===== config.mk =====
export PLATFORM = ihp-sg13g2
export DESIGN_NAME = fifo_ctrl_32x8_flat
export DESIGN_NICKNAME = d
export VERILOG_FILES = /design/src/rtl/fifo_pkg.sv /design/src/rtl/fifo_ctrl_32x8_if.sv /design/src/rtl/fifo_ptr.sv /design/src/rtl/fifo_ctrl_32x8.sv /design/src/flat_wrapper.sv
export SDC_FILE = /design/constraint.sdc
export NUM_CORES = 1
export LEC_CHECK = 0
export BUFFER_PORTS_ARGS = -buffer_cell sg13g2_buf_1
export CAP_MARGIN = 20
export CELL_PAD_IN_SITES_DETAIL_PLACEMENT = 0
export CELL_PAD_IN_SITES_GLOBAL_PLACEMENT = 1
export CORE_MARGIN = 25
export CORE_UTILIZATION = 38
export CTS_CLUSTER_DIAMETER = 50
export DETAILED_ROUTE_END_ITERATION = 10
export PLACE_DENSITY_LB_ADDON = 0.12
export SLEW_MARGIN = 5
export SYNTH_ARGS = -nofsm -noshare
export SYNTH_HDL_FRONTEND = slang
export SYNTH_HIERARCHICAL = 1
export SYNTH_SLANG_ARGS = --single-unit

===== constraint.sdc =====
create_clock -name clk -period 1.2 [get_ports clk]
set_input_delay 0.24 -clock clk [delete_from_list [all_inputs] [get_ports clk]]
set_output_delay 0.24 -clock clk [all_outputs]
set_load 0.01 [all_outputs]

===== src/rtl/fifo_pkg.sv =====
// Shared types and constants for the 32x8 FIFO sequencing controller.
package fifo_pkg;
  localparam int FIFO_DEPTH = 32;
  localparam int FIFO_AW    = 5;
  localparam int FIFO_DW    = 8;

  localparam logic RW_WRITE = 1'b1;
  localparam logic RW_READ  = 1'b0;

  typedef enum logic [1:0] {IDLE, WR, RD} state_t;
  typedef enum logic {OP_WR, OP_RD} op_t;
endpackage


===== src/rtl/fifo_ctrl_32x8_if.sv =====
// Client handshake and RAM-side bus of the FIFO controller.
interface fifo_ctrl_32x8_if #(
  parameter int AW = 5,
  parameter int DW = 8
);
  logic          wr_valid;
  logic [DW-1:0] wr_data;
  logic          wr_ready;
  logic          rd_req;
  logic          rd_ready;
  logic [DW-1:0] rd_data;
  logic          rd_valid;
  logic          full;
  logic          empty;
  logic [AW:0]   count;
  logic [AW-1:0] ram_addr;
  logic          ram_rw_sel;
  logic          ram_cs;
  logic [DW-1:0] ram_wdata;
  logic          ram_wdata_oe;
  logic [DW-1:0] ram_rdata;
  logic          ovf_err;
  logic          udf_err;

  modport master (
    output wr_valid, wr_data, rd_req, ram_rdata,
    input  wr_ready, rd_ready, rd_data, rd_valid, full, empty, count,
           ram_addr, ram_rw_sel, ram_cs, ram_wdata, ram_wdata_oe,
           ovf_err, udf_err
  );

  modport slave (
    input  wr_valid, wr_data, rd_req, ram_rdata,
    output wr_ready, rd_ready, rd_data, rd_valid, full, empty, count,
           ram_addr, ram_rw_sel, ram_cs, ram_wdata, ram_wdata_oe,
           ovf_err, udf_err
  );
endinterface


===== src/rtl/fifo_ptr.sv =====
// AW-bit wrapping pointer with synchronous reset and increment enable.
module fifo_ptr #(
  parameter int AW = 5
) (
  input  logic          clk,
  input  logic          rst,
  input  logic          inc,
  output logic [AW-1:0] ptr
);
  always_ff @(posedge clk) begin
    if (rst)      ptr <= '0;
    else if (inc) ptr <= ptr + AW'(1);
  end
endmodule


===== src/rtl/fifo_ctrl_32x8.sv =====
// Turns a 32x8 single-port RAM into a byte FIFO: arbitration, pointers, count, RAM sequencing.
// Optional sticky overflow/underflow flags are built when FIFO_CTRL_ERR_EN is defined.
module fifo_ctrl_32x8
  import fifo_pkg::*;
#(
  parameter int DEPTH = FIFO_DEPTH,
  parameter int AW    = FIFO_AW,
  parameter int DW    = FIFO_DW
) (
  input  logic             clk,
  input  logic             rst,
  fifo_ctrl_32x8_if.slave  bus
);
  localparam logic [AW:0] CNT_ONE  = (AW+1)'(1);
  localparam logic [AW:0] CNT_FULL = (AW+1)'(DEPTH);

  state_t        state, state_n;
  op_t           last_op;
  logic [AW-1:0] wptr, rptr;
  logic [AW:0]   count;
  logic [DW-1:0] wbuf, rd_data;
  logic          rd_valid;
  logic          full, empty;
  logic          wr_elig, rd_elig, wr_grant, rd_grant;
  logic          wr_rdy, rd_rdy;
  logic          ram_cs, ram_rw, ram_oe;
  logic [AW-1:0] ram_addr;

  // Flags come from the count only, so pointer equality never matters.
  assign full  = (count == CNT_FULL);
  assign empty = (count == '0);

  always_comb begin
    state_n  = state;
    wr_grant = 1'b0;
    rd_grant = 1'b0;
    wr_rdy   = 1'b0;
    rd_rdy   = 1'b0;
    wr_elig  = bus.wr_valid && !full;
    rd_elig  = bus.rd_req && !empty;
    case (state)
      IDLE: begin
        // Round-robin: on contention, the op not done last wins.
        wr_grant = wr_elig && (!rd_elig || last_op == OP_RD);
        rd_grant = rd_elig && !wr_grant;
        wr_rdy   = !full && !rd_grant;
        rd_rdy   = !empty && !wr_grant;
        if (wr_grant)      state_n = WR;
        else if (rd_grant) state_n = RD;
      end
      WR, RD:  state_n = IDLE;
      default: state_n = IDLE;
    endcase
  end

  always_ff @(posedge clk) begin
    if (rst) begin
      state   <= IDLE;
      last_op <= OP_RD;
    end else begin
      state <= state_n;
      if (wr_grant)      last_op <= OP_WR;
      else if (rd_grant) last_op <= OP_RD;
    end
  end

  fifo_ptr #(.AW(AW)) u_wptr (.clk(clk), .rst(rst), .inc(state == WR), .ptr(wptr));
  fifo_ptr #(.AW(AW)) u_rptr (.clk(clk), .rst(rst), .inc(state == RD), .ptr(rptr));

  // RAM controls are registered on the accept edge so they are clean for the whole access cycle.
  always_ff @(posedge clk) begin
    if (rst) begin
      wbuf     <= '0;
      count    <= '0;
      rd_data  <= '0;
      rd_valid <= 1'b0;
      ram_cs   <= 1'b0;
      ram_rw   <= RW_READ;
      ram_oe   <= 1'b0;
      ram_addr <= '0;
    end else begin
      rd_valid <= 1'b0;
      ram_cs   <= wr_grant || rd_grant;
      ram_rw   <= wr_grant ? RW_WRITE : RW_READ;
      ram_oe   <= wr_grant;
      if (wr_grant) begin
        wbuf     <= bus.wr_data;
        ram_addr <= wptr;
      end else if (rd_grant) begin
        ram_addr <= rptr;
      end
      case (state)
        WR: count <= count + CNT_ONE;
        RD: begin
          count    <= count - CNT_ONE;
          rd_data  <= bus.ram_rdata;
          rd_valid <= 1'b1;
        end
        default: ;
      endcase
    end
  end

`ifdef FIFO_CTRL_ERR_EN
  logic ovf_q, udf_q;

  always_ff @(posedge clk) begin
    if (rst) begin
      ovf_q <= 1'b0;
      udf_q <= 1'b0;
    end else if (state == IDLE) begin
      if (bus.wr_valid && full) ovf_q <= 1'b1;
      if (bus.rd_req && empty)  udf_q <= 1'b1;
    end
  end

  assign bus.ovf_err = ovf_q;
  assign bus.udf_err = udf_q;
`else
  assign bus.ovf_err = 1'b0;
  assign bus.udf_err = 1'b0;
`endif

  assign bus.wr_ready     = wr_rdy;
  assign bus.rd_ready     = rd_rdy;
  assign bus.rd_data      = rd_data;
  assign bus.rd_valid     = rd_valid;
  assign bus.full         = full;
  assign bus.empty        = empty;
  assign bus.count        = count;
  assign bus.ram_addr     = ram_addr;
  assign bus.ram_rw_sel   = ram_rw;
  assign bus.ram_cs       = ram_cs;
  assign bus.ram_wdata    = wbuf;
  assign bus.ram_wdata_oe = ram_oe;
endmodule


===== src/flat_wrapper.sv =====
// flat-port wrapper written by rule: the top's interface ports become plain ports
module fifo_ctrl_32x8_flat import fifo_pkg::*;
#(
  parameter int DEPTH = FIFO_DEPTH,
  parameter int AW    = FIFO_AW,
  parameter int DW    = FIFO_DW
)
  (clk, rst, bus_wr_valid, bus_wr_data, bus_rd_req, bus_ram_rdata, bus_wr_ready, bus_rd_ready, bus_rd_data, bus_rd_valid, bus_full, bus_empty, bus_count, bus_ram_addr, bus_ram_rw_sel, bus_ram_cs, bus_ram_wdata, bus_ram_wdata_oe, bus_ovf_err, bus_udf_err);
  fifo_ctrl_32x8_if #(.AW(AW), .DW(DW)) bus_i ();
  input  logic clk;
  input  logic rst;
  input wire logic [$bits(bus_i.wr_valid)-1:0] bus_wr_valid;
  input wire logic [$bits(bus_i.wr_data)-1:0] bus_wr_data;
  input wire logic [$bits(bus_i.rd_req)-1:0] bus_rd_req;
  input wire logic [$bits(bus_i.ram_rdata)-1:0] bus_ram_rdata;
  output wire logic [$bits(bus_i.wr_ready)-1:0] bus_wr_ready;
  output wire logic [$bits(bus_i.rd_ready)-1:0] bus_rd_ready;
  output wire logic [$bits(bus_i.rd_data)-1:0] bus_rd_data;
  output wire logic [$bits(bus_i.rd_valid)-1:0] bus_rd_valid;
  output wire logic [$bits(bus_i.full)-1:0] bus_full;
  output wire logic [$bits(bus_i.empty)-1:0] bus_empty;
  output wire logic [$bits(bus_i.count)-1:0] bus_count;
  output wire logic [$bits(bus_i.ram_addr)-1:0] bus_ram_addr;
  output wire logic [$bits(bus_i.ram_rw_sel)-1:0] bus_ram_rw_sel;
  output wire logic [$bits(bus_i.ram_cs)-1:0] bus_ram_cs;
  output wire logic [$bits(bus_i.ram_wdata)-1:0] bus_ram_wdata;
  output wire logic [$bits(bus_i.ram_wdata_oe)-1:0] bus_ram_wdata_oe;
  output wire logic [$bits(bus_i.ovf_err)-1:0] bus_ovf_err;
  output wire logic [$bits(bus_i.udf_err)-1:0] bus_udf_err;
  assign bus_i.wr_valid = bus_wr_valid;
  assign bus_i.wr_data = bus_wr_data;
  assign bus_i.rd_req = bus_rd_req;
  assign bus_i.ram_rdata = bus_ram_rdata;
  assign bus_wr_ready = bus_i.wr_ready;
  assign bus_rd_ready = bus_i.rd_ready;
  assign bus_rd_data = bus_i.rd_data;
  assign bus_rd_valid = bus_i.rd_valid;
  assign bus_full = bus_i.full;
  assign bus_empty = bus_i.empty;
  assign bus_count = bus_i.count;
  assign bus_ram_addr = bus_i.ram_addr;
  assign bus_ram_rw_sel = bus_i.ram_rw_sel;
  assign bus_ram_cs = bus_i.ram_cs;
  assign bus_ram_wdata = bus_i.ram_wdata;
  assign bus_ram_wdata_oe = bus_i.ram_wdata_oe;
  assign bus_ovf_err = bus_i.ovf_err;
  assign bus_udf_err = bus_i.udf_err;
  fifo_ctrl_32x8 #(.DEPTH(DEPTH), .AW(AW), .DW(DW)) u_core (.clk(clk), .rst(rst), .bus(bus_i));
endmodule

==> impl_metrics.env, run 1 <==
export IMPL_status="finished, violations left"
export IMPL_violations="negative setup slack"
export IMPL_ctsHtreeMaxLevel=3
export IMPL_path_class="flop to output pin"
export IMPL_slowest_stage="dfrbpq_2"
export IMPL_grt_max_degree=9
export IMPL_drive_gt1_share_pct=10.2
export IMPL_synth_top_area_share_pct=54.1
export IMPL_initial_utilization_pct=39.5
export IMPL_grt_usage_pct=4.71
export IMPL_gr_total_overflow=0
export IMPL_via_count=1827
export IMPL_p_leak_nw=316
export IMPL_path_cells="nor3_2, buf_1, and3_1, buf_8, nor3_2, buf_2"
export IMPL_syn_area_mm2=0.00389
export IMPL_drc=0
export IMPL_ios=57
export IMPL_synthDistinctLibCells=32
export IMPL_post_route_min_period_ns=1.22
export IMPL_grt_setup_unrepaired="yes"
export IMPL_ys_warn_count=6
export IMPL_clock_sinks=43
export IMPL_critPathLaunchType="flop"
export IMPL_avgViaCountPerCell=5.02
export IMPL_reg2reg_depth=7
export IMPL_metal2_usage_pct=11.4
export IMPL_max_freq_mhz=821
export IMPL_cp_arrival_ns=0.98
export IMPL_dpl_hpwl_um=6020
export IMPL_use_metal4_pct=0
export IMPL_grt_pass1_vias=1920
export IMPL_io_buffers=54
export IMPL_ys_ff_latch=43
export IMPL_cp_startpoint="u_core/bus.count[2]"
export IMPL_core_area_mm2=0.00986
export IMPL_setup_worst_path_end="bus_wr_ready"
export IMPL_numCtsBuffers=9
export IMPL_drt_iter0_markers=65
export IMPL_yosys_top_cells_area="dfrbpq_1 54%, nor2b_1 4.7%, mux2_1 4.2%, nand2_1 4.1%, nor2_1 3.4%"
export IMPL_taps=0
export IMPL_finalCritPeriodShare_pct=102
export IMPL_insertedDiodeCount=0
export IMPL_grt_first_pass_wirelength_um=12100
export IMPL_min_path_cells=3
export IMPL_synth_area_per_cell_um2=17.5
export IMPL_slew_headroom_pct=90.2
export IMPL_use_metal3_pct=7.82
export IMPL_setup_violations_final=8
export IMPL_die_w_um=151
export IMPL_r2r_start="u_core/bus.count[2]"
export IMPL_end_kind="output pin"
export IMPL_die_y_um=151
export IMPL_fin_util_pct=51.7
export IMPL_die_area_mm2=0.0229
export IMPL_antenna_found_initial=0
export IMPL_ff2ff_setup_slack_ns=-0.01
export IMPL_clk_latency_ns=0.23
export IMPL_crit_path_max_incr_delay_ns=0.19
export IMPL_maxCapViolCount=0
export IMPL_cpMostUsedCell="nor3_2"
export IMPL_syn_to_final_growth_pct=30.9
export IMPL_wirelength_um=7580
export IMPL_final_antenna_net_count=0
export IMPL_metal2_length_um=4000
export IMPL_synth_top_area_cell="dfrbpq_1"
export IMPL_crit_required_ns=0.96
export IMPL_setup_tns_ns=-0.0738
export IMPL_tightest_slew_ns=0.246
export IMPL_place_congestion=0.532
export IMPL_cp_num_cells=6
export IMPL_rows=26
export IMPL_final_cells=364
export IMPL_finalHoldViolations=0
export IMPL_netlist_instances=222
export IMPL_wl_per_cell_um=20.8
export IMPL_nNetsFinal=381
export IMPL_fin_ws_ns=-0.0185
export IMPL_placed_cells=336
export IMPL_metal3WireLength_um=3500
export IMPL_powerDensity_mw_per_mm2=962
export IMPL_slew_viol_final=0
export IMPL_ys_flop_type="dfrbpq_1"
export IMPL_clk_pin_slew_worst_paths_ns=0.04
export IMPL_worstReg2RegEnd="u_core/bus.ram_wdata[4]"
export IMPL_route_metal4_wl_um=82
export IMPL_drt_pass1_iterations=4
export IMPL_timing_critical_path_buf_inv=3
export IMPL_worstHoldPathType="input pin to flop"
export IMPL_whs_ns=0.173
export IMPL_critPathTopFamily="buffers and inverters"
export IMPL_ir_worst_vdd_mv=5.90
export IMPL_cts_root_buffer="buf_4"
export IMPL_clock_path_buffers=2
export IMPL_clock_skew_ns=0.00714
export IMPL_drv_fanout=0
export IMPL_top_usage_layer="Metal2"
export IMPL_ys_seq_area_share_pct=54.1
export IMPL_worst_path_max_fanout=4
export IMPL_cts_tree="built"
how the worst min path moves through the flow:
stage,start,end,slack (ns)
after floorplan,u_core/u_wptr/ptr[3],u_core/bus.ram_addr[3],0.28
after global placement,u_core/bus.rd_data[4],u_core/bus.rd_data[4],0.28
after detailed placement,u_core/bus.rd_data[4],u_core/bus.rd_data[4],0.29
after CTS,bus_ram_rdata[1],u_core/bus.rd_data[1],0.16
after global routing,bus_ram_rdata[7],u_core/bus.rd_data[7],0.15
final,bus_ram_rdata[1],u_core/bus.rd_data[1],0.17
synth_stat cells (all sizes together) (6+ instances only):
master and instances:
dfrbpq 43, nand2 22, nor2b 20, nor2 19
a21oi 14, buf 12, inv 12, mux2 12
nor3 8, nand2b 7, nand3 7, nor4 7
xor2 6
metrics by stage:
stage	instance area [um2]	power [mW]	setup WS, ns
after floorplan	4200	3.43	0.00566
after global placement	4720	3.97	0.0955
after detailed placement	4720	3.98	0.0742
after CTS	4990	4.83	-0.0313
after global routing	5100	5.21	-0.0840
final	5100	4.90	-0.0185
worst reg2reg max path, delay by kind of cell, from the launching register on:
family | cells | stage delay (ns)
multiplexers | 1 | 0.16
flip-flops | 1 | 0.19
AND/OR/NAND/NOR | 2 | 0.34
buffers and inverters | 3 | 0.35
AO/OA/AOI/OAI | 1 | 0.07
metal layers:
layer	part of all wire (%)	up-vias
Metal5	0	-
Metal4	1.1	0
Metal3	46	26
Metal2	53	794
Metal1	-	1007
kinds of logic (layout without fill, tap and decap cells):
kind of cell | count (synthesis) | after routing | share of synthesized area [%]
AO/OA/AOI/OAI | 23 | 23 | 6.24
XOR/XNOR | 11 | 11 | 4.10
buffers and inverters | 24 | 125 | 4.38
flip-flops | 43 | 43 | 54.1
multiplexers | 12 | 12 | 5.73
other | 4 | 45 | 0.746
AND/OR/NAND/NOR | 105 | 105 | 24.7
cells in the final DEF, fill, tap and decap left out:
| cell type | netlist | routed |
|---|---|---|
| or2_1 | 2 | 2 |
| dfrbpq_2 | 0 | 5 |
| a21oi_2 | 1 | 1 |
| nand2b_1 | 7 | 7 |
| nor3_1 | 7 | 5 |
| nor4_2 | 2 | 2 |
| xnor2_1 | 5 | 5 |
| xor2_1 | 6 | 6 |
| tiehi | 3 | 43 |
| buf_1 | 10 | 87 |
| nand3_1 | 7 | 7 |
| nor4_1 | 5 | 5 |
| tielo | 1 | 2 |
| mux2_2 | 3 | 3 |
| nand4_1 | 3 | 3 |
| nor2b_2 | 0 | 1 |
| dfrbpq_1 | 43 | 38 |
| nand2_1 | 22 | 22 |
| nor2_2 | 1 | 1 |
| a221oi_1 | 5 | 5 |
| nor3_2 | 1 | 3 |
| nand3b_1 | 2 | 2 |
| or3_1 | 3 | 3 |
| buf_2 | 1 | 6 |
| o21ai_1 | 3 | 3 |
| mux2_1 | 9 | 9 |
| buf_4 | 0 | 9 |
| nor2b_1 | 20 | 19 |
| a22oi_1 | 1 | 1 |
| and3_1 | 4 | 4 |
| and2_1 | 1 | 1 |
| inv_1 | 12 | 17 |
| buf_8 | 1 | 6 |
| nor2_1 | 18 | 18 |
| a21oi_1 | 13 | 13 |
state kept, by name (all words and copies together), names as in the netlist, 2 cells and up:
| name | count |
|---|---|
| u_core/bus.ram_addr | 5 |
| u_core/u_wptr/ptr | 5 |
| u_core/bus.ram_wdata | 8 |
| u_core/bus.rd_data | 8 |
| u_core/u_rptr/ptr | 5 |
| u_core/bus.count | 6 |
| u_core/state | 2 |
report_power, final:
group          switching [mW]  internal [mW]
Combinational           0.877          0.915
Clock                   0.325          0.288
Sequential              0.113           2.39
Total                    1.32           3.59
timing repair:
item / 4_1_cts / 5_1_grt
gates resized for setup: 7 / 14
hold buffers: 0 / 0
setup buffers: 11 / 4
pin swaps: 5 / 8
setup endpoints to repair: 4 / 18
cell type report:
cell class                      count  area, um2
Clock inverter                      5       27.2
Clock buffer                        9        131
Inverter                           12       65.3
Timing Repair Buffer               99        827
Fill cell                         595       4760
Tie cell                           45        327
Sequential cell                    43       2120
Multi-Input combinational cell    151       1610
Power figures use the tool's default switching activity.
==> run 2, diff against run 1 <==
--- a/config.mk
+++ b/config.mk
@@ -13,7 +13,7 @@
 export CORE_UTILIZATION = 38
 export CTS_CLUSTER_DIAMETER = 50
 export DETAILED_ROUTE_END_ITERATION = 10
-export PLACE_DENSITY_LB_ADDON = 0.12
+export PLACE_DENSITY_LB_ADDON = 0.1
 export SLEW_MARGIN = 5
 export SYNTH_ARGS = -nofsm -noshare
 export SYNTH_HDL_FRONTEND = slang
==> run 2 against run 1 <==
Effect of this change:
- the flow still finishes with violations (negative setup slack)
- register-to-register slack about the same
- critical endpoint is now bus_full
- critical path depth unchanged
- sequential cell count unchanged
- hold slack got worse by 0.00079 ns
- utilization increased by 0.33 points
==> impl_metrics.env, run 2 (synthesis results as in run 1) <==
export IMPL_status="finished, violations left"
export IMPL_violations="negative setup slack"
export IMPL_drive_gt1_share_pct=12.3
export IMPL_grt_max_degree=9
export IMPL_r2r_start="u_core/bus.count[2]"
export IMPL_postPlaceCellArea_mm2=0.00468
export IMPL_clk_pin_slew_worst_paths_ns=0.04
export IMPL_max_freq_mhz=803
export IMPL_path_cells="buf_8, nor2_2, buf_1, and3_2, buf_8, buf_2"
export IMPL_taps=0
export IMPL_timing_critical_path_buf_inv=4
export IMPL_swShare_pct=27.7
export IMPL_nNetsFinal=380
export IMPL_final_antenna_net_count=0
export IMPL_numCtsBuffers=9
export IMPL_cp_arrival_ns=1.01
export IMPL_wirelength_um=8410
export IMPL_die_y_um=151
export IMPL_drt_iter0_markers=87
export IMPL_initial_utilization_pct=39.5
export IMPL_post_route_min_period_ns=1.25
export IMPL_fillerInstances=626
export IMPL_cts_tree="built"
export IMPL_worstReg2RegEnd="u_core/bus.ram_addr[3]"
export IMPL_clk_latency_ns=0.23
export IMPL_layout_common_cells="83 x buf_1, 43 x tiehi, 39 x dfrbpq_1, 21 x nand2_1, 20 x nor2b_1"
export IMPL_rows=26
export IMPL_grt_usage_pct=5.03
export IMPL_critPathTopFamily="buffers and inverters"
export IMPL_avgViaCountPerCell=4.90
export IMPL_antenna_found_initial=0
export IMPL_clock_sinks=43
export IMPL_core_area_mm2=0.00986
export IMPL_die_w_um=151
export IMPL_p_leak_nw=307
export IMPL_drv_fanout=0
export IMPL_clock_path_buffers=2
export IMPL_dpl_hpwl_um=6400
export IMPL_path_class="flop to output pin"
export IMPL_cpMostUsedCell="buf_8"
export IMPL_slowest_stage="dfrbpq_2"
export IMPL_worstHoldPathType="input pin to flop"
export IMPL_ff2ff_setup_slack_ns=-0.02
export IMPL_ios=57
export IMPL_syn_to_final_growth_pct=31.8
export IMPL_clock_skew_ns=0.00600
export IMPL_place_congestion=0.495
export IMPL_slew_headroom_pct=88.4
export IMPL_worst_path_max_fanout=3
export IMPL_internal_power_mw=3.70
export IMPL_fin_ws_ns=-0.0450
export IMPL_tightest_slew_ns=0.290
export IMPL_fin_util_pct=52.0
export IMPL_min_from="bus_ram_rdata[0]"
export IMPL_whs_ns=0.172
export IMPL_drc=0
export IMPL_min_path_cells=3
export IMPL_crit_path_max_incr_delay_ns=0.20
export IMPL_ctsHtreeMaxLevel=3
export IMPL_finalCritPeriodShare_pct=104
export IMPL_cts_root_buffer="buf_4"
export IMPL_finalHoldViolations=0
export IMPL_p_clk_share_pct=12.5
export IMPL_critPathLaunchType="flop"
export IMPL_p_seq_share_pct=48.9
export IMPL_final_common_cell="buf_1"
export IMPL_die_area_mm2=0.0229
export IMPL_insertedDiodeCount=0
export IMPL_grt_setup_unrepaired="yes"
export IMPL_drt_pass1_iterations=4
export IMPL_io_buffers=54
export IMPL_grt_pass1_vias=1936
export IMPL_gr_total_overflow=0
export IMPL_final_area_mm2=0.00513
export IMPL_p_sw_mw=1.42
export IMPL_setup_violations_final=7
export IMPL_crit_required_ns=0.96
export IMPL_powerDensity_mw_per_mm2=998
export IMPL_via_count=1789
export IMPL_maxCapViolCount=0
export IMPL_p_comb_share_pct=38.6
export IMPL_grt_first_pass_wirelength_um=12800
export IMPL_wl_per_cell_um=23.0
export IMPL_hold_end="u_core/bus.rd_data[0]"
export IMPL_reg2reg_depth=7
export IMPL_slew_viol_final=0
export IMPL_ir_worst_vdd_mv=9.04
export IMPL_end_kind="output pin"
export IMPL_cp_num_cells=6
run 2: worst max path at each step:
stage          slack, ns                 endpoint                start
2_1_floorplan      0.006  u_core/bus.ram_wdata[3]  u_core/bus.count[4]
3_3_place_gp        0.08             bus_wr_ready  u_core/bus.count[0]
3_5_place_dp        0.07    u_core/bus.rd_data[7]                  rst
4_1_cts            -0.06                bus_empty  u_core/bus.count[1]
5_1_grt            -0.13             bus_wr_ready  u_core/bus.count[1]
6_report           -0.05                 bus_full  u_core/bus.count[1]
run 2: metal layers:
metal   routed length (um)  vias up  GRT usage [%]
Metal4                  33        0              0
Metal1                   -     1014              -
Metal5                   0        -              0
Metal3                3680        8           8.09
Metal2                4700      767           12.5
run 2: area by class of cell:
cell class | instances | area [um2] | area share [%]
Sequential cell | 43 | 2110 | 41.2
Multi-Input combinational cell | 151 | 1640 | 31.9
Timing Repair Buffer | 98 | 815 | 15.9
Tie cell | 45 | 327 | 6.36
Clock buffer | 11 | 145 | 2.83
Inverter | 12 | 65.3 | 1.27
Clock inverter | 5 | 27.2 | 0.530
run 2: worst register-to-register path, stage delays in order, from the launching register on:
cell and delay [ns]:
dfrbpq_2 0.19, nor3_2 0.12, buf_2 0.12, buf_2 0.09
buf_2 0.08, a21oi_1 0.18, nor4_1 0.24, a221oi_1 0.09
run 2: power by group through the flow:
stage	combinational, mW	clock, mW	sequential, mW
floorplan	0.844	0	2.59
global placement	1.41	0	2.55
detailed placement	1.42	0	2.56
CTS	1.78	0.667	2.51
global route	2.18	0.734	2.53
finish	1.98	0.642	2.50
run 2: through the flow:
step / worst slack (ns) / instances / power [mW] / setup TNS (ns)
2_1_floorplan: 0.00566 / 263 / 3.43 / 0
3_3_place_gp: 0.0774 / 331 / 3.96 / 0
3_5_place_dp: 0.0706 / 331 / 3.98 / 0
4_1_cts: -0.0646 / 363 / 4.95 / -0.131
5_1_grt: -0.132 / 365 / 5.45 / -1.27
6_report: -0.0450 / 365 / 5.12 / -0.182
run 2: what timing repair did:
| action | in CTS | in global routing |
|---|---|---|
| setup buffers | 16 | 5 |
| hold buffers | 0 | 0 |
| gates resized for setup | 14 | 12 |
| endpoints found under the setup margin | 4 | 24 |
| pin swaps | 5 | 7 |
| gates cloned | 0 | 0 |
==> run 3, diff against run 2 <==
==> constraint.sdc (replaced) <==
create_clock -name clk -period 1.2 [get_ports clk]
set_input_delay 0.18 -clock clk [delete_from_list [all_inputs] [get_ports clk]]
set_output_delay 0.18 -clock clk [all_outputs]
set_load 0.01 [all_outputs]
==> run 3 against run 2 <==
Effect of this change:
- the flow now finishes without violations
- first-iteration DRC count decreased by 38%
- non-clock buffer count fell by 8
- fmax is 6.2% higher
- total power fell by 6.5%
- cell count fell by 2.7%
- combinational power decreased by 16%
- sequential power is essentially flat
- largest cell class unchanged
==> impl_metrics.env, run 3 (synthesis results as in run 1) <==
export IMPL_status="finished, final reports clean"
export IMPL_core_area_mm2=0.00986
export IMPL_initial_utilization_pct=39.5
export IMPL_cp_startpoint="u_core/bus.count[5]"
export IMPL_placed_cells=330
export IMPL_end_kind="output pin"
export IMPL_finalCritPeriodShare_pct=97.7
export IMPL_dpl_hpwl_um=5950
export IMPL_reg2reg_depth=6
export IMPL_slew_headroom_pct=90.7
export IMPL_worstReg2RegEnd="u_core/bus.ram_wdata[1]"
export IMPL_worstHoldPathType="input pin to flop"
export IMPL_layout_common_cells="79 x buf_1, 43 x tiehi, 39 x dfrbpq_1, 21 x nand2_1, 20 x nor2b_1"
export IMPL_cts_root_buffer="buf_4"
export IMPL_cp_arrival_ns=0.99
export IMPL_worst_path_max_fanout=4
export IMPL_final_common_cell="buf_1"
export IMPL_syn_to_final_growth_pct=27.8
export IMPL_crit_required_ns=1.02
export IMPL_clk_pin_slew_worst_paths_ns=0.05
export IMPL_place_ws_ns=0.0568
export IMPL_insertedDiodeCount=0
export IMPL_path_class="flop to output pin"
export IMPL_clock_sinks=43
export IMPL_fin_util_pct=50.5
export IMPL_maxCapViolCount=0
export IMPL_io_buffers=54
export IMPL_r2r_start="u_core/bus.count[2]"
export IMPL_p_leak_nw=317
export IMPL_via_count=1728
export IMPL_cts_tree="built"
export IMPL_wirelength_um=7550
export IMPL_drv_fanout=0
export IMPL_taps=0
export IMPL_clock_skew_ns=0.00354
export IMPL_max_freq_mhz=853
export IMPL_final_cells=355
export IMPL_die_area_mm2=0.0229
export IMPL_avgViaCountPerCell=4.87
export IMPL_fin_ws_ns=0.0274
export IMPL_drt_pass1_iterations=4
export IMPL_numCtsBuffers=9
export IMPL_drive_gt1_share_pct=10.1
export IMPL_die_y_um=151
export IMPL_ios=57
export IMPL_drt_iter0_markers=54
export IMPL_grt_max_degree=9
export IMPL_wl_per_cell_um=21.3
export IMPL_ctsHtreeMaxLevel=3
export IMPL_setup_violations_final=0
export IMPL_power_mw=4.79
export IMPL_drc=0
export IMPL_ir_worst_vdd_mv=11.1
export IMPL_die_w_um=151
export IMPL_clk_latency_ns=0.23
export IMPL_rows=26
export IMPL_clock_path_buffers=2
export IMPL_setup_worst_path_end="bus_empty"
export IMPL_place_congestion=0.492
export IMPL_whs_ns=0.110
export IMPL_critPathLaunchType="flop"
export IMPL_grt_first_pass_wirelength_um=11800
export IMPL_slew_viol_final=0
export IMPL_nNetsFinal=372
export IMPL_powerDensity_mw_per_mm2=963
export IMPL_grt_usage_pct=4.61
export IMPL_finalHoldViolations=0
export IMPL_grt_setup_unrepaired="yes"
export IMPL_grt_pass1_vias=1836
export IMPL_ff2ff_setup_slack_ns=0.05
export IMPL_post_route_min_period_ns=1.17
export IMPL_antenna_found_initial=0
export IMPL_tightest_slew_ns=0.234
export IMPL_gr_total_overflow=0
export IMPL_final_antenna_net_count=0
## run 3: layout make-up
type,instances,area [um2]
tie cells,45,327
inverters,12,65.3
clock inverters,5,27.2
fillers,621,4880
clock buffers,9,131
flip-flops and latches,43,2110
multi-input cells,151,1610
repair buffers,90,708
## run 3: routing by layer
metal | vias up | track usage (%) | wire length [um]
Metal5 | - | 0 | 0
Metal4 | 0 | 0 | 53
Metal3 | 16 | 7.44 | 3390
Metal2 | 720 | 11.4 | 4100
Metal1 | 992 | - | -
## run 3: how the worst min path moves through the flow
| stage | cells after the start | end | slack (ns) | start |
|---|---|---|---|---|
| after global placement | 2 | u_core/bus.rd_data[0] | 0.28 | u_core/bus.rd_data[0] |
| after floorplan | 1 | u_core/u_rptr/ptr[4] | 0.23 | rst |
| after global routing | 3 | u_core/bus.rd_data[4] | 0.09 | bus_ram_rdata[4] |
| final | 3 | u_core/bus.rd_data[4] | 0.11 | bus_ram_rdata[4] |
| after CTS | 3 | u_core/bus.rd_data[4] | 0.10 | bus_ram_rdata[4] |
| after detailed placement | 2 | u_core/bus.rd_data[4] | 0.29 | u_core/bus.rd_data[4] |
## run 3: where the power goes
part / switching (mW) / internal (mW) / total (mW)
Sequential: 0.117 / 2.38 / 2.50
Clock: 0.328 / 0.288 / 0.617
Combinational: 0.854 / 0.821 / 1.67
Total: 1.30 / 3.49 / 4.79
## run 3: repair_timing
action | 4_1_cts | 5_1_grt
pin swaps | 2 | 5
endpoints found under the setup margin | 4 | 14
gates resized for setup | 3 | 14
setup buffers | 4 | 7
hold buffers | 0 | 0
## run 3: critical path, stage by stage, from the launching register on
cell and delay, ns:
dfrbpq_2 0.20, or3_1 0.16, nor4_2 0.18, buf_2 0.14, buf_8 0.08
## run 3: through the flow
step	setup TNS, ns	area (um2)
6_report	0	4980
4_1_cts	0	4870
2_1_floorplan	0	4200
3_5_place_dp	0	4670
5_1_grt	-0.251	4980
3_3_place_gp	0	4670
